<file path="src/rtl/bist_pkg.sv">
// Shared types and constants for the March C- BIST sequencer.
package bist_pkg;

  typedef enum logic [1:0] {IDLE, RUN, FLUSH, DONE} state_t;

  localparam int NUM_ELEM = 6;

  localparam logic [1:0] MODE_SOLID  = 2'b00;
  localparam logic [1:0] MODE_CHECK  = 2'b01;
  localparam logic [1:0] MODE_NIBBLE = 2'b10;

  localparam logic [7:0] BG_SOLID  = 8'h00;
  localparam logic [7:0] BG_CHECK  = 8'h55;
  localparam logic [7:0] BG_NIBBLE = 8'h0F;

  // One march operation: read or write, data polarity, address direction,
  // and whether it is the final op at the current address.
  typedef struct packed {
    logic rd;
    logic pol;
    logic desc;
    logic last;
  } march_op_t;

  // E3 and E4 walk the address space downwards.
  function automatic logic elem_desc(input logic [2:0] e);
    return (e == 3'd3) || (e == 3'd4);
  endfunction

  // First background byte for a mode; mode 11 falls back to solid.
  function automatic logic [7:0] bg_byte(input logic [1:0] m);
    case (m)
      MODE_CHECK:  return BG_CHECK;
      MODE_NIBBLE: return BG_NIBBLE;
      default:     return BG_SOLID;
    endcase
  endfunction

endpackage

</file>
<file path="src/rtl/bist_march_rom.sv">
// March C- element table: maps (elem, phase) to the op to issue.
module bist_march_rom
  import bist_pkg::*;
(
  input  logic [2:0] elem,
  input  logic       phase,
  output march_op_t  op
);

  // E0 w0 | E1 r0,w1 | E2 r1,w0 | E3 r0,w1 | E4 r1,w0 | E5 r0
  always_comb begin
    op      = '0;
    op.desc = elem_desc(elem);
    case (elem)
      3'd0: begin
        op.rd   = 1'b0;
        op.pol  = 1'b0;
        op.last = 1'b1;
      end
      3'd1, 3'd3: begin
        op.rd   = !phase;
        op.pol  = phase;
        op.last = phase;
      end
      3'd2, 3'd4: begin
        op.rd   = !phase;
        op.pol  = !phase;
        op.last = phase;
      end
      3'd5: begin
        op.rd   = 1'b1;
        op.pol  = 1'b0;
        op.last = 1'b1;
      end
      default: op.last = 1'b1;
    endcase
  end

endmodule

</file>
<file path="src/rtl/bist_march_ctrl.sv">
// March C- BIST sequencer for a 2^ADDR_WIDTH-entry SRAM.
// Optional first-failure capture is built when BIST_FAIL_LOG_EN is defined.
module bist_march_ctrl
  import bist_pkg::*;
#(
  parameter int ADDR_WIDTH = 4,
  parameter int DATA_WIDTH = 8
) (
  input  logic                  clk,
  input  logic                  rst,
  input  logic                  start,
  input  logic [1:0]            mode,
  output logic                  mem_req,
  input  logic                  mem_gnt,
  output logic [ADDR_WIDTH-1:0] mem_addr,
  output logic                  mem_we,
  output logic                  mem_re,
  output logic [DATA_WIDTH-1:0] mem_wdata,
  input  logic [DATA_WIDTH-1:0] mem_rdata,
  output logic                  busy,
  output logic                  done,
  output logic                  fail,
  output logic [ADDR_WIDTH-1:0] fail_addr,
  output logic [2:0]            fail_elem
);

  localparam logic [ADDR_WIDTH-1:0] ADDR_LAST = {ADDR_WIDTH{1'b1}};
  localparam logic [ADDR_WIDTH-1:0] ADDR_ZERO = {ADDR_WIDTH{1'b0}};

  state_t                state;
  logic [2:0]            elem;
  logic                  phase;
  logic [ADDR_WIDTH-1:0] addr;
  logic [1:0]            mode_q;
  march_op_t             op;
  logic [7:0]            bg_b;
  logic [DATA_WIDTH-1:0] bg, pat;
  logic                  run_st, issue, at_end, start_acc, miss;
  logic                  rd_vld;
  logic [DATA_WIDTH-1:0] rd_exp;

  bist_march_rom u_rom (.elem(elem), .phase(phase), .op(op));

  // Background word: the mode's byte pattern repeated across the data width.
  always_comb begin
    bg_b = bg_byte(mode_q);
    bg   = '0;
    for (int i = 0; i < DATA_WIDTH; i++) bg[i] = bg_b[i % 8];
  end

  assign pat       = op.pol ? ~bg : bg;
  assign run_st    = (state == RUN);
  assign issue     = run_st && mem_gnt;
  assign at_end    = (addr == (op.desc ? ADDR_ZERO : ADDR_LAST));
  assign start_acc = (state == IDLE) && start;

  // Strobes are qualified by the grant in the same cycle so a lost grant
  // never leaks an op onto the port; address/data come from registers.
  assign mem_we    = issue && !op.rd;
  assign mem_re    = issue && op.rd;
  assign mem_wdata = run_st ? pat : '0;
  assign mem_addr  = addr;

  // Sequencing FSM: walks elements/addresses, only advancing on grant.
  always_ff @(posedge clk) begin
    if (rst) begin
      state   <= IDLE;
      elem    <= '0;
      phase   <= 1'b0;
      addr    <= '0;
      mode_q  <= '0;
      mem_req <= 1'b0;
      busy    <= 1'b0;
      done    <= 1'b0;
    end else begin
      case (state)
        IDLE: if (start) begin
          state   <= RUN;
          elem    <= '0;
          phase   <= 1'b0;
          addr    <= '0;
          mode_q  <= mode;
          mem_req <= 1'b1;
          busy    <= 1'b1;
        end
        RUN: if (mem_gnt) begin
          if (!op.last) begin
            phase <= 1'b1;
          end else begin
            phase <= 1'b0;
            if (!at_end)
              addr <= op.desc ? addr - 1'b1 : addr + 1'b1;
            else if (elem == 3'(NUM_ELEM - 1))
              state <= FLUSH;
            else begin
              elem <= elem + 3'd1;
              addr <= elem_desc(elem + 3'd1) ? ADDR_LAST : ADDR_ZERO;
            end
          end
        end
        FLUSH: begin
          state   <= DONE;
          mem_req <= 1'b0;
          busy    <= 1'b0;
          done    <= 1'b1;
        end
        DONE: if (!start) begin
          state <= IDLE;
          done  <= 1'b0;
        end
        default: state <= IDLE;
      endcase
    end
  end

  assign miss = rd_vld && (mem_rdata != rd_exp);

  // Read-compare pipeline: expected data travels one cycle behind the read.
  always_ff @(posedge clk) begin
    if (rst) begin
      rd_vld <= 1'b0;
      rd_exp <= '0;
      fail   <= 1'b0;
    end else begin
      rd_vld <= mem_re;
      rd_exp <= pat;
      if (start_acc)
        fail <= 1'b0;
      else if (miss)
        fail <= 1'b1;
    end
  end

`ifdef BIST_FAIL_LOG_EN
  logic [ADDR_WIDTH-1:0] rd_addr;
  logic [2:0]            rd_elem;

  // First-failure capture; fail still low means this is the first miss.
  always_ff @(posedge clk) begin
    if (rst) begin
      rd_addr   <= '0;
      rd_elem   <= '0;
      fail_addr <= '0;
      fail_elem <= '0;
    end else begin
      if (mem_re) begin
        rd_addr <= addr;
        rd_elem <= elem;
      end
      if (start_acc) begin
        fail_addr <= '0;
        fail_elem <= '0;
      end else if (miss && !fail) begin
        fail_addr <= rd_addr;
        fail_elem <= rd_elem;
      end
    end
  end
`else
  assign fail_addr = '0;
  assign fail_elem = '0;
`endif

endmodule

</file>
<file path="config.mk">
export PLATFORM = ihp-sg13g2
export DESIGN_NAME = bist_march_ctrl
export DESIGN_NICKNAME = d
export VERILOG_FILES = /design/src/rtl/bist_pkg.sv /design/src/rtl/bist_march_rom.sv /design/src/rtl/bist_march_ctrl.sv
export SDC_FILE = /design/constraint.sdc
export NUM_CORES = 1
export LEC_CHECK = 0
export BUFFER_PORTS_ARGS = -buffer_cell sg13g2_buf_4
export CAP_MARGIN = 20
export CELL_PAD_IN_SITES_DETAIL_PLACEMENT = 2
export CELL_PAD_IN_SITES_GLOBAL_PLACEMENT = 2
export CORE_UTILIZATION = 33
export DETAILED_ROUTE_END_ITERATION = 8
export HOLD_SLACK_MARGIN = 0.03
export PLACE_DENSITY = 0.9
export REMOVE_ABC_BUFFERS = 1
export SLEW_MARGIN = 40
export SYNTH_ARGS = -nofsm -noshare
export SYNTH_HDL_FRONTEND = slang
export SYNTH_HIERARCHICAL = 1
export SYNTH_SLANG_ARGS = --single-unit
export TNS_END_PERCENT = 1
</file>
<file path="constraint.sdc">
create_clock -name clk -period 1.5 [get_ports clk]
set_input_delay 0.3 -clock clk [delete_from_list [all_inputs] [get_ports clk]]
set_output_delay 0.3 -clock clk [all_outputs]
set_load 0.005 [all_outputs]
</file>
<file path="ihp-sg13g2_excerpts/config.mk">
# Excerpt of ihp-sg13g2/config.mk
# The design's config.mk overrides what is set with ?=.
export DONT_USE_CELLS += \
sg13g2_lgcp_1 \
sg13g2_sighold \
sg13g2_slgcp_1 \
sg13g2_dfrbp_2
export IO_PLACER_V ?= Metal2
export IO_PLACER_H ?= Metal3
export MIN_ROUTING_LAYER    ?= Metal2
export MAX_ROUTING_LAYER    ?= Metal5
</file>
<file path="ihp-sg13g2_excerpts/tech.lef">
# Excerpt of ihp-sg13g2/lef/sg13g2_tech.lef
LAYER Metal2
  TYPE ROUTING ;
  DIRECTION VERTICAL ;
  PITCH 0.48 ;
  WIDTH 0.20 ;
END Metal2
LAYER Metal3
  TYPE ROUTING ;
  DIRECTION HORIZONTAL ;
  PITCH 0.42 ;
  WIDTH 0.20 ;
END Metal3
LAYER Metal4
  TYPE ROUTING ;
  DIRECTION VERTICAL ;
  PITCH 0.48 ;
  WIDTH 0.20 ;
END Metal4
LAYER Metal5
  TYPE ROUTING ;
  DIRECTION HORIZONTAL ;
  PITCH 0.42 ;
  WIDTH 0.20 ;
END Metal5
# Excerpt of ihp-sg13g2/lef/sg13g2_stdcell.lef
SITE CoreSite
  CLASS CORE ;
  SIZE 0.48 BY 3.78 ;
END CoreSite
</file>
<file path="ihp-sg13g2_excerpts/setRC.tcl">
# Excerpt of ihp-sg13g2/setRC.tcl
# kohm/um and pF/um, for estimates until the routed wires are extracted.
set_layer_rc -layer Metal2 -resistance 2.53519E-03 -capacitance 1.69121E-04
set_layer_rc -layer Metal3 -resistance 1.54329E-03 -capacitance 1.82832E-04
set_layer_rc -layer Metal4 -resistance 6.31424E-04 -capacitance 1.66454E-04
set_layer_rc -layer Metal5 -resistance 6.84051E-04 -capacitance 8.57431E-05
set_wire_rc -signal -resistance 2.07259E-03 -capacitance 1.73072E-04
set_wire_rc -clock -resistance 2.48603E-03 -capacitance 1.44812E-04
</file>
<file path="ihp-sg13g2_excerpts/cells.lib">
/* Excerpt of the cell library that the flow read, with its values unchanged. Cells: for some kinds
   of gate, the type with the most total area after synthesis of run 1. Some cells of the worst
   setup path after synthesis of run 1 are included. Delay tables are given for some arcs of that
   path, cut to the rows and columns near its slews and loads. Of an arc's conditions, only those
   that set its delay on the path are kept. Further tables are examples, with their first few index
   points only. Everything else is left out. */
/* ihp-sg13g2/lib/sg13g2_stdcell_typ_1p20V_25C.lib */
library (sg13g2_stdcell_typ_1p20V_25C) {
  delay_model : table_lookup;
  capacitive_load_unit (1,pf);
  leakage_power_unit : "1pW";
  time_unit : "1ns";
  voltage_unit : "1V";
  nom_temperature : 25;
  nom_voltage : 1.2;
  operating_conditions (sg13g2_stdcell_typ_1p20V_25C) {
    process : 1;
    temperature : 25;
    voltage : 1.2;
  }
  power_lut_template (POWER_7x7ds1) {
    variable_1 : input_transition_time;
    variable_2 : total_output_net_capacitance;
  }
  lu_table_template (TIMING_DELAY_7x7ds1) {
    variable_1 : input_net_transition;
    variable_2 : total_output_net_capacitance;
  }
  power_lut_template (passive_POWER_7x1ds1) {
    variable_1 : input_transition_time;
  }
  cell (sg13g2_a21oi_1) {
    area : 9.072;
    cell_leakage_power : 114.477;
    pin (Y) {
      direction : "output";
      function : "!((A1*A2)+B1)";
      max_capacitance : 0.3;
      internal_power () {
        related_pin : "B1";
        rise_power (POWER_7x7ds1) {
          index_1 ("0.0186, 0.0966");
          index_2 ("0.001, 0.0234, 0.039");
          values ( \
            "0.00220478, 0.00264468, 0.0026041", \
            "0.00214634, 0.00240001, 0.00244723" \
          );
        }
      }
    }
    pin (A1) {
      direction : "input";
      capacitance : 0.00301392;
    }
    pin (A2) {
      direction : "input";
      capacitance : 0.00304949;
    }
    pin (B1) {
      direction : "input";
      capacitance : 0.00287829;
    }
  }
  cell (sg13g2_a22oi_1) {
    area : 10.8486;
    pin (Y) {
      direction : "output";
      function : "!((A1*A2)+(B1*B2))";
      max_capacitance : 0.3;
      timing () {
        related_pin : "B1";
        timing_sense : negative_unate;
        timing_type : combinational;
        when : "(A1 * !A2)";
        cell_rise (TIMING_DELAY_7x7ds1) {
          index_1 ("0.0186, 0.0966");
          index_2 ("0.001, 0.0234, 0.039");
          values ( \
            "0.0570122, 0.189285, 0.279486", \
            "0.0875936, 0.225227, 0.315707" \
          );
        }
      }
    }
    pin (A1) {
      direction : "input";
      capacitance : 0.00310361;
    }
    pin (A2) {
      direction : "input";
      capacitance : 0.00309569;
    }
    pin (B1) {
      direction : "input";
      capacitance : 0.00303787;
    }
    pin (B2) {
      direction : "input";
      capacitance : 0.00301539;
    }
  }
  cell (sg13g2_and4_2) {
    area : 16.3296;
    pin (X) {
      direction : "output";
      function : "(A*B*C*D)";
      max_capacitance : 0.6;
      timing () {
        related_pin : "D";
        timing_sense : positive_unate;
        timing_type : combinational;
        cell_rise (TIMING_DELAY_7x7ds1) {
          index_1 ("0.0186, 0.0966, 0.174");
          index_2 ("0.001, 0.0468");
          values ( \
            "0.16799, 0.266941", \
            "0.1966, 0.295924", \
            "0.218312, 0.318436" \
          );
        }
      }
    }
    pin (A) {
      direction : "input";
      capacitance : 0.00237367;
    }
    pin (B) {
      direction : "input";
      capacitance : 0.00249258;
    }
    pin (C) {
      direction : "input";
      capacitance : 0.00249039;
    }
    pin (D) {
      direction : "input";
      capacitance : 0.0024971;
    }
  }
  cell (sg13g2_dfrbpq_1) {
    area : 48.9888;
    cell_leakage_power : 510.516;
    pin (Q) {
      direction : "output";
      function : "IQ";
      max_capacitance : 0.3;
      timing () {
        related_pin : "CLK";
        timing_sense : non_unate;
        timing_type : rising_edge;
        cell_rise (TIMING_DELAY_7x7ds1) {
          index_1 ("0.0186, 0.0966");
          index_2 ("0.0234, 0.039, 0.0648");
          values ( \
            "0.221556, 0.264872, 0.336742", \
            "0.259702, 0.303134, 0.374646" \
          );
        }
      }
    }
    pin (CLK) {
      direction : "input";
      capacitance : 0.00276968;
      internal_power () {
        rise_power (passive_POWER_7x1ds1) {
          index_1 ("0.0186, 0.0966, 0.174");
          values ( \
            "0.0110468, 0.0106605, 0.0106869" \
          );
        }
      }
    }
    pin (D) {
      direction : "input";
      capacitance : 0.00141962;
    }
    pin (RESET_B) {
      direction : "input";
      capacitance : 0.00508666;
    }
    ff (IQ,IQN) {
      clear : "RESET_B'";
      clocked_on : "CLK";
      next_state : "D";
    }
  }
  cell (sg13g2_inv_1) {
    area : 5.4432;
    pin (Y) {
      direction : "output";
      function : "!(A)";
      max_capacitance : 0.3;
      timing () {
        related_pin : "A";
        timing_sense : negative_unate;
        timing_type : combinational;
        cell_fall (TIMING_DELAY_7x7ds1) {
          index_1 ("0.0186, 0.0966");
          index_2 ("0.001, 0.0234");
          values ( \
            "0.0198838, 0.0721482", \
            "0.0396842, 0.11785" \
          );
        }
      }
    }
    pin (A) {
      direction : "input";
      capacitance : 0.00286745;
    }
  }
  cell (sg13g2_nor2_2) {
    area : 10.8864;
    pin (Y) {
      direction : "output";
      function : "!(A+B)";
      max_capacitance : 0.3;
      timing () {
        related_pin : "A";
        timing_sense : negative_unate;
        timing_type : combinational;
        cell_fall (TIMING_DELAY_7x7ds1) {
          index_1 ("0.0186, 0.0966, 0.174, 0.3294");
          index_2 ("0.001, 0.0234");
          values ( \
            "0.0236448, 0.0508169", \
            "0.0488899, 0.091966", \
            "0.0630889, 0.119788", \
            "0.0821447, 0.160538" \
          );
        }
      }
    }
    pin (A) {
      direction : "input";
      capacitance : 0.00580332;
    }
    pin (B) {
      direction : "input";
      capacitance : 0.00560432;
    }
  }
  cell (sg13g2_nor2b_2) {
    area : 12.7008;
    pin (Y) {
      direction : "output";
      function : "!(A+!B_N)";
      max_capacitance : 0.6;
      timing () {
        related_pin : "A";
        timing_sense : negative_unate;
        timing_type : combinational;
        cell_rise (TIMING_DELAY_7x7ds1) {
          index_1 ("0.0186, 0.0966, 0.174");
          index_2 ("0.001, 0.0468");
          values ( \
            "0.0307219, 0.166918", \
            "0.0513053, 0.202243", \
            "0.0617032, 0.235822" \
          );
        }
      }
    }
    pin (A) {
      direction : "input";
      capacitance : 0.00567165;
    }
    pin (B_N) {
      direction : "input";
      capacitance : 0.00268047;
    }
  }
  cell (sg13g2_o21ai_1) {
    area : 9.072;
    cell_leakage_power : 126.64;
    pin (Y) {
      direction : "output";
      function : "!((A1+A2)*B1)";
      max_capacitance : 0.3;
      timing () {
        related_pin : "A1";
        timing_sense : negative_unate;
        timing_type : combinational;
        cell_fall (TIMING_DELAY_7x7ds1) {
          index_1 ("0.0186, 0.0966, 0.174");
          index_2 ("0.001, 0.0234");
          values ( \
            "0.0463427, 0.141384", \
            "0.0732122, 0.176555", \
            "0.089886, 0.206298" \
          );
        }
      }
    }
    pin (A1) {
      direction : "input";
      capacitance : 0.00337155;
    }
    pin (A2) {
      direction : "input";
      capacitance : 0.0033406;
    }
    pin (B1) {
      direction : "input";
      capacitance : 0.00320963;
    }
  }
}
</file>
; ---- Use of the excerpt's cells after synthesis of run 1
[synth_cell_usage]
columns = cell, count, area_um2
row1 = dfrbpq_1, 20, 979.8
row2 = a21oi_1, 16, 145.2
row3 = o21ai_1, 15, 136.1
row4 = inv_1, 13, 70.8
row5 = a22oi_1, 5, 54.2
row6 = nor2b_2, 2, 25.4
row7 = and4_2, 1, 16.3
row8 = nor2_2, 1, 10.9
row9 = types not in the excerpt (25), 102, 1005.2
row10 = total, 175, 2443.8

; ---- Slew, load and delay along the worst setup path after synthesis of run 1
; Ideal clock, no wire load.
[synth_path_start]
path_type = reg2reg
launch_clk_at_ns = 0.0000
[synth_path_arcs]
columns = cell, arc, edges, in_slew_ns, output_load_pF, cell_delay_ns
row1 = dfrbpq_1, CLK -> Q, rise -> rise, 0.0000, 0.0355, 0.2461
row2 = nor2_2, A -> Y, rise -> fall, 0.1517, 0.0080, 0.0754
row3 = a22oi_1, B1 -> Y, fall -> rise, 0.0483, 0.0029, 0.0802
row4 = inv_1, A -> Y, rise -> fall, 0.0717, 0.0161, 0.0805
row5 = nor2b_2, A -> Y, fall -> rise, 0.0636, 0.0117, 0.0765
row6 = and4_2, D -> X, rise -> rise, 0.0730, 0.0119, 0.2116
row7 = o21ai_1, A1 -> Y, rise -> fall, 0.0606, 0.0160, 0.1276
row8 = o21ai_1, A1 -> Y, fall -> rise, 0.1218, 0.0122, 0.1830
row9 = a221oi_1, A2 -> Y, rise -> fall, 0.1600, 0.0014, 0.1099
[synth_path_end]
t_arrival_ns = 1.1907
required_time_ns = 1.3631
path_slack_ns = 0.1723

==> reports/qor.json, run 1 <==
{
  "run_status": "finished clean",
  "post_synthesis_sequential_element_count": 20,
  "reg2reg_setup_slack_ns": 0.09,
  "drv.max_cap_violation_count": 0,
  "route.antenna.remaining_nets": 0,
  "floorplan.core_area_sq_mm": 0.00711,
  "antenna_found_initial": 0,
  "place_worst_setup_slack_ns": 0.0646,
  "mappedNetlistArea_sq_mm": 0.00244,
  "detail_route.vias_per_cell": 5.59,
  "hold_ws_ns": 0.257,
  "start_util": 0.344,
  "floorplan.rows": 22,
  "yosys.area.top_type": "sg13g2_dfrbpq_1",
  "first_global_vias": 1390,
  "final_layout_size_suffix_gt1_frac": 0.237,
  "drc": 0,
  "route.vias.total": 1348,
  "floorplan.io_pins": 39,
  "cp_data_arrival_time_ns": 1.17,
  "fmax_mhz": 681,
  "port_buffers": 31,
  "finish.net_count": 257,
  "final_routed_wirelength_um": 6210,
  "critical_path.startpoint_type": "flop",
  "final_cells": 241,
  "total_congestion_overflow": 0,
  "timing_max_transition_violations_final": 0,
  "ys_top_cells_by_area": "sg13g2_dfrbpq_1 (40%), sg13g2_a21oi_1 (5.9%), sg13g2_o21ai_1 (5.6%), sg13g2_nor2b_1 (4.8%), sg13g2_buf_1 (4.5%)",
  "tcrit_tclk_final": 0.979,
  "setup_ws_ns": 0.0319,
  "cp_max_fo": 5,
  "reg2reg_depth": 10,
  "syn2layout_area_growth_pct": 30.4,
  "dpl.cell_count": 225,
  "multi_input_area_sq_mm": 0.00124,
  "syn_avg_cell_area_sq_um": 14.0,
  "drt_first_pass_iters": 4,
  "setup.worst_path.start": "elem[2]$_SDFFE_PP0P_",
  "die_width_um": 121,
  "grt_setup_unrepaired": "yes",
  "yosysUniqueCellTypes": 33,
  "grt.total_usage": 0.0565,
  "taps": 0,
  "final_hold_viol_count": 0,
  "drt_iter0_markers": 42,
  "netlist_instances": 175,
  "fillerInstances": 495,
  "p_leak_nw": 253,
  "clock_sink_count": 20,
  "fanout_violations": 0,
  "fp.dieH_um": 121,
  "cp_data_required_time_ns": 1.20,
  "cts_root_buffer": "sg13g2_buf_4",
  "power_density_mw_per_mm2": 363,
  "route.detailed.wl_per_inst_um": 25.8,
  "ys.warnings.count": 4,
  "setup-violations-final": 0,
  "cts_buffers": 5,
  "clkSlewWorstSetupHoldPaths_ns": 0.04,
  "final_core_utilization": 0.449,
  "min_path_type": "in -> reg",
  "area_taken_by_flip_flops_and_latches_sq_um": 985,
  "critical_path_class": "reg -> out",
  "worst_setup_path_endpoint": "mem_wdata[0]",
  "dpl.hpwl_um": 4660,
  "global_placement_routability_congestion": 0.467,
  "worst_clock_skew_on_the_final_layout_ns": 0.00277,
  "synth.yosys.seq_area_share": 0.401,
  "insertion_delay_ns": 0.19,
  "actual_transition_at_the_worst_max_transition_pin_ns": 0.313,
  "finalWorstPathRequiredPeriod_ns": 1.47,
  "irDropWorstVdd_v": 0.00420,
  "grt_pass1_wl_um": 9060,
  "clock_path_buffers": 2,
  "timing.critical_path.to_type": "primary output",
  "cts_tree": "done",
  "grt_start_max_net_pins": 9,
  "cts_htree_levels": 2,
  "fp.dieArea_sq_mm": 0.0147,
  "max-slew-margin-rel": 0.875,
  "postSynth.topFlopCell": "sg13g2_dfrbpq_1",
  "antenna_cell_count": 0,
  "worstReg2RegEnd": "mem_addr[3]$_SDFFE_PP0P_",
  "r2r_start": "elem[2]$_SDFFE_PP0P_",
  "yosys.area.top_type_share": 0.401
}
## stage by stage
| stage | power, mW | setup TNS (ns) | instance area (sq um) |
|---|---|---|---|
| finish | 1.16 | 0 | 3190 |
| global route | 1.21 | -0.503 | 3190 |
| CTS | 1.16 | -0.0146 | 3120 |
| detailed placement | 0.910 | 0 | 3010 |
| global placement | 0.904 | 0 | 3010 |
| floorplan | 0.832 | 0 | 2470 |
## flip-flops by register name, summed over array words and instances, names as in the netlist
| register | flops |
|---|---|
| mem_addr | 4 |
| rd_exp | 4 |
| elem | 3 |
| mode_q | 2 |
| state | 2 |
| busy | 1 |
| done | 1 |
| fail | 1 |
| phase | 1 |
| rd_vld | 1 |
## where the power goes
group / total (mW) / internal, mW / switching, mW
logic: 0.147 / 0.0725 / 0.0746
registers: 0.765 / 0.746 / 0.0187
clock network: 0.245 / 0.123 / 0.123
total: 1.16 / 0.941 / 0.216
## per-layer routing
layer | global-route usage | wire length (um)
Metal4 | 0 | 120
Metal2 | 0.152 | 3640
Metal5 | 0 | 0
Metal3 | 0.0821 | 2460
## worst min path at each step
stage                            from                    end  slack [ns]  depth (start not counted)
floorplan           fail$_SDFFE_PP0P_      fail$_SDFFE_PP0P_        0.27                          2
global placement    fail$_SDFFE_PP0P_      fail$_SDFFE_PP0P_        0.29                          2
detailed placement  fail$_SDFFE_PP0P_      fail$_SDFFE_PP0P_        0.30                          2
CTS                               rst  state[1]$_SDFFE_PP0P_        0.25                          2
global route                      rst  state[1]$_SDFFE_PP0P_        0.25                          2
finish                            rst  state[1]$_SDFFE_PP0P_        0.26                          2
## synthesized netlist by cell type (4+ instances only)
cell              n
sg13g2_dfrbpq_1  20
sg13g2_nor2_1    12
sg13g2_inv_1     13
sg13g2_nor3_1     5
sg13g2_buf_1     15
sg13g2_o21ai_1   15
sg13g2_nand3_1    6
sg13g2_and2_1     4
sg13g2_nand2b_1   5
sg13g2_or3_1      4
sg13g2_nor2b_1   13
sg13g2_a221oi_1   5
sg13g2_a22oi_1    5
sg13g2_a21oi_1   16
sg13g2_xnor2_1    7
sg13g2_nand2_1    9
## critical path, stage by stage (launching register included)
cell             delay [ns]
sg13g2_dfrbpq_2        0.22
sg13g2_xnor2_1         0.11
sg13g2_nor3_2          0.05
sg13g2_a21o_2          0.15
sg13g2_xnor2_1         0.11
sg13g2_xnor2_1         0.11
sg13g2_and2_2          0.14
sg13g2_buf_4           0.09
## cell type report
class,count,area share
flip-flops and latches,20,0.309
tie cells,27,0.0615
multi-input cells,122,0.389
repair buffers,54,0.195
inverters,13,0.0228
clock buffers,5,0.0228
## kinds of logic after synthesis
family / share of synthesized area
compound gates: 0.177
xor+xnor: 0.0416
flops: 0.401
buf+inv: 0.0928
simple gates: 0.281
other cells: 0.00594
## timing repair
action                     in CTS  in global routing
setup buffers                   3                  8
resized for setup               5                  6
cloned                          0                  0
hold buffers                    0                  0
setup endpoints to repair       6                 14
pin swaps                       2                  4
## cell usage in the layout (no fill, tap or decap), types with 2 or more instances in the layout
cell / n
sg13g2_nor2b_2: 2
sg13g2_or3_1: 4
sg13g2_nor2b_1: 13
sg13g2_dfrbpq_1: 17
sg13g2_buf_4: 36
sg13g2_tielo: 7
sg13g2_a21oi_1: 16
sg13g2_xnor2_1: 7
sg13g2_nor2_2: 4
sg13g2_o21ai_1: 15
sg13g2_inv_1: 12
sg13g2_nand2_1: 9
sg13g2_nor3_1: 5
sg13g2_nor2_1: 9
sg13g2_a22oi_1: 5
sg13g2_nand2b_1: 5
sg13g2_dfrbpq_2: 3
sg13g2_buf_1: 20
sg13g2_nand3_1: 6
sg13g2_buf_2: 3
sg13g2_tiehi: 20
sg13g2_nand4_1: 2
sg13g2_and2_1: 3
sg13g2_a221oi_1: 5
Note: power is estimated with default switching activity, not from simulation.
==> run 2, diff against run 1 <==
Settings changed: CORE_ASPECT_RATIO from default to 0.7.
==> run 2 against run 1 <==
First-iteration DRC count is 74% higher. Largest cell class unchanged. Wire length shrank 6.5%. Critical endpoint unchanged. Maximum frequency is 0.97% higher. Die area grew 0.65%. Clock skew grew 0.0027 ns. Sequential share of layout area increased by 0.48 points. Combinational power fell by 5%. Critical path type unchanged. Flip-flop and latch count did not move. Critical path depth did not move.
==> reports/qor.json, run 2 (synthesis results as in run 1) <==
{
  "finish.net_count": {"value": 248, "change": "-3.5%"},
  "global_placement_routability_congestion": {"value": 0.482, "change": "+3.2%"},
  "grt_setup_unrepaired": "yes",
  "drt_iter0_markers": {"value": 73, "change": "+74%"},
  "clock_path_buffers": {"value": 2, "change": "unchanged"},
  "start_util": {"value": 0.351, "change": "+0.00736"},
  "setup-violations-final": {"value": 0, "change": "unchanged"},
  "clock_power_share": {"value": 0.214, "change": "+0.002"},
  "p_sw": {"value": 0.213, "unit": "mW", "change": "-1.4%"},
  "fp.dieArea": {"value": 0.0148, "unit": "sq mm", "change": "+0.65%"},
  "first_global_vias": {"value": 1457, "change": "+4.8%"},
  "multi_input_area": {"value": 0.00124, "unit": "sq mm", "change": "+0.15%"},
  "hold_start": "rst",
  "reg2reg_setup_slack": {"value": 0.11, "unit": "ns", "change": "+0.02 ns"},
  "drt_first_pass_iters": {"value": 4, "change": "unchanged"},
  "detail_route.vias_per_cell": {"value": 5.56, "change": "-0.59%"},
  "final_layout_size_suffix_gt1_frac": {"value": 0.246, "change": "+0.00918"},
  "area_taken_by_flip_flops_and_latches": {"value": 985, "unit": "sq um", "change": "unchanged"},
  "fp.dieH": {"value": 107, "unit": "um", "change": "-12%"},
  "fmax": {"value": 688, "unit": "MHz", "change": "+0.97%"},
  "hold_ws": {"value": 0.255, "unit": "ns", "change": "-0.00165 ns"},
  "worstReg2RegEnd": "mem_addr[2]$_SDFFE_PP0P_",
  "worst_clock_skew_on_the_final_layout": {"value": 0.00545, "unit": "ns", "change": "+0.00268 ns"},
  "cts_root_buffer": "sg13g2_buf_4",
  "power_density": {"value": 366, "unit": "mW/mm^2", "change": "+0.91%"},
  "fillerInstances": {"value": 497, "change": "+0.40%"},
  "drc": {"value": 0, "change": "unchanged"},
  "final_routed_wirelength": {"value": 5810, "unit": "um", "change": "-6.5%"},
  "total_congestion_overflow": {"value": 0, "change": "unchanged"},
  "timing_max_transition_violations_final": {"value": 0, "change": "unchanged"},
  "p_leak": {"value": 243, "unit": "nW", "change": "-3.8%"},
  "taps": {"value": 0, "change": "unchanged"},
  "actual_transition_at_the_worst_max_transition_pin": {"value": 0.289, "unit": "ns", "change": "-0.0231 ns"},
  "p_sw_frac": {"value": 0.185, "change": "-0.00141"},
  "critical_path.startpoint_type": "flop",
  "fanout_violations": {"value": 0, "change": "unchanged"},
  "r2r_start": "elem[2]$_SDFFE_PP0P_",
  "mostFrequentLayoutCell": "sg13g2_buf_4",
  "floorplan.core_area": {"value": 0.00696, "unit": "sq mm", "change": "-2.1%"},
  "syn2layout_area_growth_pct": 28.4,
  "p_int": {"value": 0.937, "unit": "mW", "change": "-0.46%"},
  "route.vias.total": {"value": 1290, "change": "-4.3%"},
  "power_frac_comb": {"value": 0.121, "change": "-0.006"},
  "floorplan.rows": {"value": 18, "change": "-18%"},
  "grt_pass1_wl": {"value": 9090, "unit": "um", "change": "+0.40%"},
  "cp_data_arrival_time": {"value": 1.15, "unit": "ns", "change": "-0.02 ns"},
  "cts_buffers": {"value": 5, "change": "unchanged"},
  "max-slew-margin-rel": {"value": 0.885, "change": "+0.00919"},
  "clkSlewWorstSetupHoldPaths": {"value": 0.04, "unit": "ns", "change": "about the same"},
  "tcrit_tclk_final": {"value": 0.969, "change": "-0.00940"},
  "most_used_cells_in_the_layout_excluding_fill_and_tap_cells": "sg13g2_buf_4 (36), sg13g2_tiehi (20), sg13g2_dfrbpq_1 (17)",
  "floorplan.io_pins": {"value": 39, "change": "unchanged"},
  "run_status": "finished clean",
  "drv.max_cap_violation_count": {"value": 0, "change": "unchanged"},
  "reg2reg_depth": {"value": 8, "change": "-2"},
  "hold_depth": {"value": 2, "change": "unchanged"},
  "cts_htree_levels": {"value": 2, "change": "unchanged"},
  "timing.critical_path.to_type": "primary output",
  "destination_of_the_worst_hold_path": "mem_addr[3]$_SDFFE_PP0P_",
  "critical_path_class": "reg -> out",
  "cts_hold_repair.buffers": {"value": 0, "change": "unchanged"},
  "grt.total_usage": {"value": 0.0555, "change": "-0.000988"},
  "route.detailed.wl_per_inst": {"value": 25.0, "unit": "um", "change": "-2.9%"},
  "power.sequential.fraction": {"value": 0.665, "change": "+0.004"},
  "antenna_found_initial": {"value": 0, "change": "unchanged"},
  "port_buffers": {"value": 31, "change": "unchanged"},
  "final_hold_viol_count": {"value": 0, "change": "unchanged"},
  "cp_max_fo": {"value": 6, "change": "+1"},
  "antenna_cell_count": {"value": 0, "change": "unchanged"},
  "irDropWorstVdd": {"value": 0.00406, "unit": "V", "change": "-3.4%"},
  "finalWorstPathRequiredPeriod": {"value": 1.45, "unit": "ns", "change": "-0.0141 ns"},
  "insertion_delay": {"value": 0.19, "unit": "ns", "change": "about the same"},
  "final_core_utilization": {"value": 0.451, "change": "+0.00255"},
  "cp_data_required_time": {"value": 1.20, "unit": "ns", "change": "about the same"},
  "cts_tree": "done",
  "route.antenna.remaining_nets": {"value": 0, "change": "unchanged"},
  "die_width": {"value": 138, "unit": "um", "change": "+14%"},
  "grt_start_max_net_pins": {"value": 9, "change": "unchanged"},
  "min_path_type": "in -> reg",
  "clock_sink_count": {"value": 20, "change": "unchanged"},
  "dpl.hpwl": {"value": 4630, "unit": "um", "change": "-0.54%"}
}
run 2: cell types whose count changed in the layout (fill, tap and decap cells not counted), sizes merged:
cell,previous run,this run
buf,59,50
run 2: worst max-delay path by stage:
| stage | to | cells past startpoint | slack [ns] | start |
|---|---|---|---|---|
| after floorplan | mem_addr[0]$_SDFFE_PP0P_ | 8 | 0.17 | elem[0]$_SDFFE_PP0P_ |
| after global placement | mem_addr[2]$_SDFFE_PP0P_ | 8 | 0.12 | elem[2]$_SDFFE_PP0P_ |
| after detailed placement | mem_addr[2]$_SDFFE_PP0P_ | 8 | 0.02 | elem[2]$_SDFFE_PP0P_ |
| after CTS | mem_wdata[0] | 7 | 0.009 | phase$_SDFFE_PP0P_ |
| after global routing | mem_wdata[0] | 7 | -0.03 | elem[1]$_SDFFE_PP0P_ |
| final | mem_wdata[0] | 7 | 0.05 | elem[2]$_SDFFE_PP0P_ |
run 2: final cells by class:
type | count | share of cell area
Clock buffer | 5 | 0.0231
Inverter | 13 | 0.0231
Multi-Input combinational cell | 122 | 0.395
Sequential cell | 20 | 0.314
Tie cell | 27 | 0.0624
Timing Repair Buffer | 45 | 0.182
run 2: repair_timing:
action                                  CTS  global route
resized for setup                         3             8
endpoints found under the setup margin    6            15
setup buffers                             1             3
pin swaps                                 1             1
run 2: power groups by stage:
stage | clock network, mW | registers [mW] | logic (mW)
floorplan | 0 | 0.769 | 0.0637
global placement | 0 | 0.771 | 0.133
detailed placement | 0 | 0.773 | 0.135
CTS | 0.247 | 0.765 | 0.136
global route | 0.272 | 0.766 | 0.155
finish | 0.245 | 0.765 | 0.139
run 2: stage by stage:
step	setup TNS (ns)	total power, mW	worst slack, ns	instance area [sq um]	cells
after global routing	-0.129	1.19	-0.0341	3140	232
after global placement	0	0.904	0.123	2990	223
after floorplan	0	0.832	0.172	2470	182
after CTS	0	1.15	0.00895	3100	229
final	0	1.15	0.0460	3140	232
after detailed placement	0	0.908	0.0233	2990	223
run 2: per-layer routing:
layer	vias to the layer above	routed length (um)	track usage
Metal5	-	0	0
Metal4	0	25	0
Metal3	6	2800	0.0966
Metal2	595	2990	0.130
Metal1	689	-	-
run 2: critical path, stage by stage, from the launching register on:
cell,delay (ns)
sg13g2_dfrbpq_2,0.21
sg13g2_buf_1,0.10
sg13g2_nor2_2,0.08
sg13g2_a21o_2,0.14
sg13g2_xnor2_1,0.10
sg13g2_xnor2_1,0.11
sg13g2_and2_1,0.13
sg13g2_buf_4,0.10
==> run 3, diff against run 2 <==
Settings changed: ABC_AREA from default to 1, CORE_UTILIZATION 33 to 32.
==> run 3 against run 2 <==
Utilization fell by 1.1 points. Maximum frequency fell by 0.88%. Critical path depth rose by 2. Critical path type unchanged.
==> reports/qor.json, run 3 <==
{
  "setup.worst_path.start": "elem[1]$_SDFFE_PP0P_",
  "p_sw_frac": {"value": 0.237, "change": "+0.0518"},
  "cts_root_buffer": "sg13g2_buf_4",
  "synth.most_common_cell": "sg13g2_nor2_1",
  "antenna_found_initial": {"value": 0, "change": "unchanged"},
  "place_worst_setup_slack": {"value": -0.00922, "unit": "ns", "change": "-0.0326 ns"},
  "irDropWorstVdd": {"value": 0.00468, "unit": "V", "change": "+15%"},
  "metal4_length": {"value": 0, "unit": "um", "change": "-100%"},
  "placed_area": {"value": 0.00308, "unit": "sq mm", "change": "+2.8%"},
  "mappedNetlistArea": {"value": 0.00252, "unit": "sq mm", "change": "+3.2%"},
  "drt_iter0_markers": {"value": 62, "change": "-15%"},
  "start_util": {"value": 0.333, "change": "-0.0188"},
  "r2r_start": "elem[1]$_SDFFE_PP0P_",
  "floorplan.io_pins": {"value": 39, "change": "unchanged"},
  "min_path_type": "in -> reg",
  "route.vias.total": {"value": 1336, "change": "+3.6%"},
  "setup-violations-final": {"value": 0, "change": "unchanged"},
  "timing_max_transition_violations_final": {"value": 0, "change": "unchanged"},
  "clock_sink_count": {"value": 20, "change": "unchanged"},
  "fp.dieArea": {"value": 0.0154, "unit": "sq mm", "change": "+4.5%"},
  "antenna_cell_count": {"value": 0, "change": "unchanged"},
  "power.sequential.fraction": {"value": 0.595, "change": "-0.070"},
  "fanout_violations": {"value": 0, "change": "unchanged"},
  "final_routed_wirelength": {"value": 6010, "unit": "um", "change": "+3.4%"},
  "finalPower": {"value": 1.35, "unit": "mW", "change": "+18%"},
  "metal2_length": {"value": 3580, "unit": "um", "change": "+20%"},
  "power_density": {"value": 406, "unit": "mW/mm^2", "change": "+11%"},
  "drc": {"value": 0, "change": "unchanged"},
  "most_used_cells_in_the_layout_excluding_fill_and_tap_cells": "sg13g2_buf_4 (34), sg13g2_nor2_1 (30), sg13g2_nand2_1 (24)",
  "p_sw": {"value": 0.321, "unit": "mW", "change": "+51%"},
  "die_width": {"value": 141, "unit": "um", "change": "+2.4%"},
  "fmax": {"value": 682, "unit": "MHz", "change": "-0.88%"},
  "global_placement_routability_congestion": {"value": 0.468, "change": "-3.1%"},
  "grt_pass1_wl": {"value": 9570, "unit": "um", "change": "+5.2%"},
  "drv.max_cap_violation_count": {"value": 0, "change": "unchanged"},
  "postSynth.topFlopCell": "sg13g2_dfrbpq_1",
  "critical_path_class": "reg -> out",
  "clock_power_share": {"value": 0.186, "change": "-0.028"},
  "worst_path_max_delay_cell": "sg13g2_dfrbpq_2",
  "yosysUniqueCellTypes": {"value": 27, "change": "-18%"},
  "max_stage_delay": {"value": 0.20, "unit": "ns", "change": "about the same"},
  "p_int": {"value": 1.03, "unit": "mW", "change": "+10%"},
  "hold_start": "rst",
  "detail_route.vias_per_cell": {"value": 4.99, "change": "-10%"},
  "clkSlewWorstSetupHoldPaths": {"value": 0.04, "unit": "ns", "change": "about the same"},
  "cts_hold_repair.buffers": {"value": 0, "change": "unchanged"},
  "fp.dieH": {"value": 109, "unit": "um", "change": "+2.1%"},
  "insertion_delay": {"value": 0.20, "unit": "ns", "change": "about the same"},
  "dpl.cell_count": {"value": 251, "change": "+13%"},
  "post_synthesis_sequential_element_count": {"value": 20, "change": "unchanged"},
  "cts_tree": "done",
  "final_hold_viol_count": {"value": 0, "change": "unchanged"},
  "finalInstanceArea": {"value": 0.00334, "unit": "sq mm", "change": "+6.3%"},
  "timing.critical_path.to_type": "primary output",
  "final_layout_size_suffix_gt1_frac": {"value": 0.269, "change": "+0.0230"},
  "max-slew-margin-rel": {"value": 0.910, "change": "+0.0256"},
  "power_frac_comb": {"value": 0.219, "change": "+0.098"},
  "yosys.area.top_type": "sg13g2_dfrbpq_1",
  "run_status": "finished clean",
  "cp_max_fo": {"value": 5, "change": "-1"},
  "netlist_instances": {"value": 203, "change": "+16%"},
  "cp_data_required_time": {"value": 1.20, "unit": "ns", "change": "about the same"},
  "syn_avg_cell_area": {"value": 12.4, "unit": "sq um", "change": "-11%"},
  "tcrit_tclk_final": {"value": 0.978, "change": "+0.00861"},
  "critical_path.startpoint_type": "flop",
  "metal3WireLength": {"value": 2430, "unit": "um", "change": "-13%"},
  "grt.total_usage": {"value": 0.0548, "change": "-0.000670"},
  "mostFrequentLayoutCell": "sg13g2_buf_4",
  "top_layer_used": "Metal3",
  "cts_htree_levels": {"value": 2, "change": "unchanged"},
  "route.detailed.wl_per_inst": {"value": 22.4, "unit": "um", "change": "-10%"},
  "port_buffers": {"value": 31, "change": "unchanged"},
  "dpl.hpwl": {"value": 4680, "unit": "um", "change": "+1.2%"},
  "final_cells": {"value": 268, "change": "+16%"},
  "finalWorstPathRequiredPeriod": {"value": 1.47, "unit": "ns", "change": "+0.0129 ns"},
  "floorplan.rows": {"value": 19, "change": "+1"},
  "yosys.area.top_type_share": {"value": 0.388, "change": "-0.0124"},
  "ys_top_cells_by_count": "sg13g2_nor2_1 (33), sg13g2_nand2_1 (28), sg13g2_dfrbpq_1 (20)",
  "ys_top_cells_by_area": "sg13g2_dfrbpq_1 (39%), sg13g2_nor2_1 (9.5%), sg13g2_nand2_1 (8.1%), sg13g2_nor3_1 (5.4%), sg13g2_o21ai_1 (5.0%)",
  "total_congestion_overflow": {"value": 0, "change": "unchanged"},
  "syn2layout_area_growth_pct": 32.3,
  "worst_clock_skew_on_the_final_layout": {"value": 0.00683, "unit": "ns", "change": "+0.00138 ns"},
  "first_global_vias": {"value": 1534, "change": "+5.3%"},
  "floorplan.core_area": {"value": 0.00758, "unit": "sq mm", "change": "+9.0%"},
  "p_leak": {"value": 274, "unit": "nW", "change": "+12%"},
  "finish.net_count": {"value": 284, "change": "+15%"},
  "grt_setup_unrepaired": "yes",
  "ys.warnings.count": {"value": 4, "change": "unchanged"},
  "actual_transition_at_the_worst_max_transition_pin": {"value": 0.225, "unit": "ns", "change": "-0.0642 ns"},
  "clock_path_buffers": {"value": 2, "change": "unchanged"},
  "route.antenna.remaining_nets": {"value": 0, "change": "unchanged"},
  "cts_buffers": {"value": 5, "change": "unchanged"},
  "synth.yosys.seq_area_share": {"value": 0.388, "change": "-0.0124"},
  "timing.critical_path.cells": "buf_8 -> xor2_1 -> nand2_2 -> nand2_2 -> inv_2 -> o21ai_1 -> nor2b_2 -> nor2_2 -> buf_8",
  "grt_start_max_net_pins": {"value": 9, "change": "unchanged"},
  "taps": {"value": 0, "change": "unchanged"},
  "setup_ws": {"value": 0.0331, "unit": "ns", "change": "-0.0129 ns"},
  "cp_data_arrival_time": {"value": 1.17, "unit": "ns", "change": "+0.02 ns"},
  "drt_first_pass_iters": {"value": 4, "change": "unchanged"}
}
-- run 3: kinds of logic (layout without fill, tap and decap cells) --
| group | after synthesis | after routing | synth area share |
|---|---|---|---|
| AOI/OAI and AO/OA | 26 | 26 | 0.0957 |
| buffers and inverters | 36 | 76 | 0.0986 |
| other | 2 | 27 | 0.00576 |
| and+or+nand+nor | 114 | 114 | 0.383 |
| xor gates and xnor gates | 5 | 5 | 0.0288 |
| DFF | 20 | 20 | 0.388 |
-- run 3: stage by stage --
| step | hold WS (ns) | utilization | setup TNS (ns) |
|---|---|---|---|
| floorplan | 0.266 | - | 0 |
| global placement | 0.280 | 0.406 | 0 |
| detailed placement | 0.290 | 0.406 | -0.0172 |
| CTS | 0.252 | 0.422 | 0 |
| global route | 0.247 | 0.440 | -0.287 |
| finish | 0.259 | 0.440 | 0 |
-- run 3: power groups by stage --
stage | Clock [mW] | Sequential (mW) | Combinational, mW
final | 0.252 | 0.806 | 0.296
after CTS | 0.256 | 0.805 | 0.275
after detailed placement | 0 | 0.813 | 0.270
after floorplan | 0 | 0.808 | 0.153
after global routing | 0.282 | 0.810 | 0.336
after global placement | 0 | 0.812 | 0.262
-- run 3: cell type report --
class,instances,area (sq um)
Clock buffer,5,72.6
Fill cell,539,4250
Inverter,21,125
Multi-Input combinational cell,145,1330
Sequential cell,20,985
Tie cell,27,196
Timing Repair Buffer,50,630
-- run 3: metal layers --
metal   vias to the layer above  track usage
Metal3                        0       0.0891
Metal5                        -            0
Metal1                      754            -
Metal2                      582        0.135
Metal4                        0            0
-- run 3: what timing repair did --
| action | in CTS | in global routing |
|---|---|---|
| gates resized for setup | 6 | 15 |
| pin swaps | 1 | 5 |
| hold endpoints to repair | 0 | 0 |
| setup buffers | 3 | 9 |
| setup endpoints to repair | 7 | 13 |
| gates cloned | 0 | 0 |
-- run 3: final timing paths --
| check | to | slack [ns] | cells after the start |
|---|---|---|---|
| worst max-delay path | mem_wdata[2] | 0.03 | 9 |
| worst min-delay path | rd_exp[3]$_SDFF_PP0_ | 0.26 | 2 |
| worst max register to register | state[0]$_SDFFE_PP0P_ | 0.17 | 14 |
| worst min register to register | fail$_SDFFE_PP0P_ | 0.30 | 2 |
-- run 3: worst max-delay path: cells and delay by family (launching register included) --
family	cells	cell delay, ns
AOI/OAI and AO/OA	1	0.05
DFF	1	0.20
xor gates and xnor gates	1	0.12
buffers and inverters	3	0.22
and+or+nand+nor	4	0.39
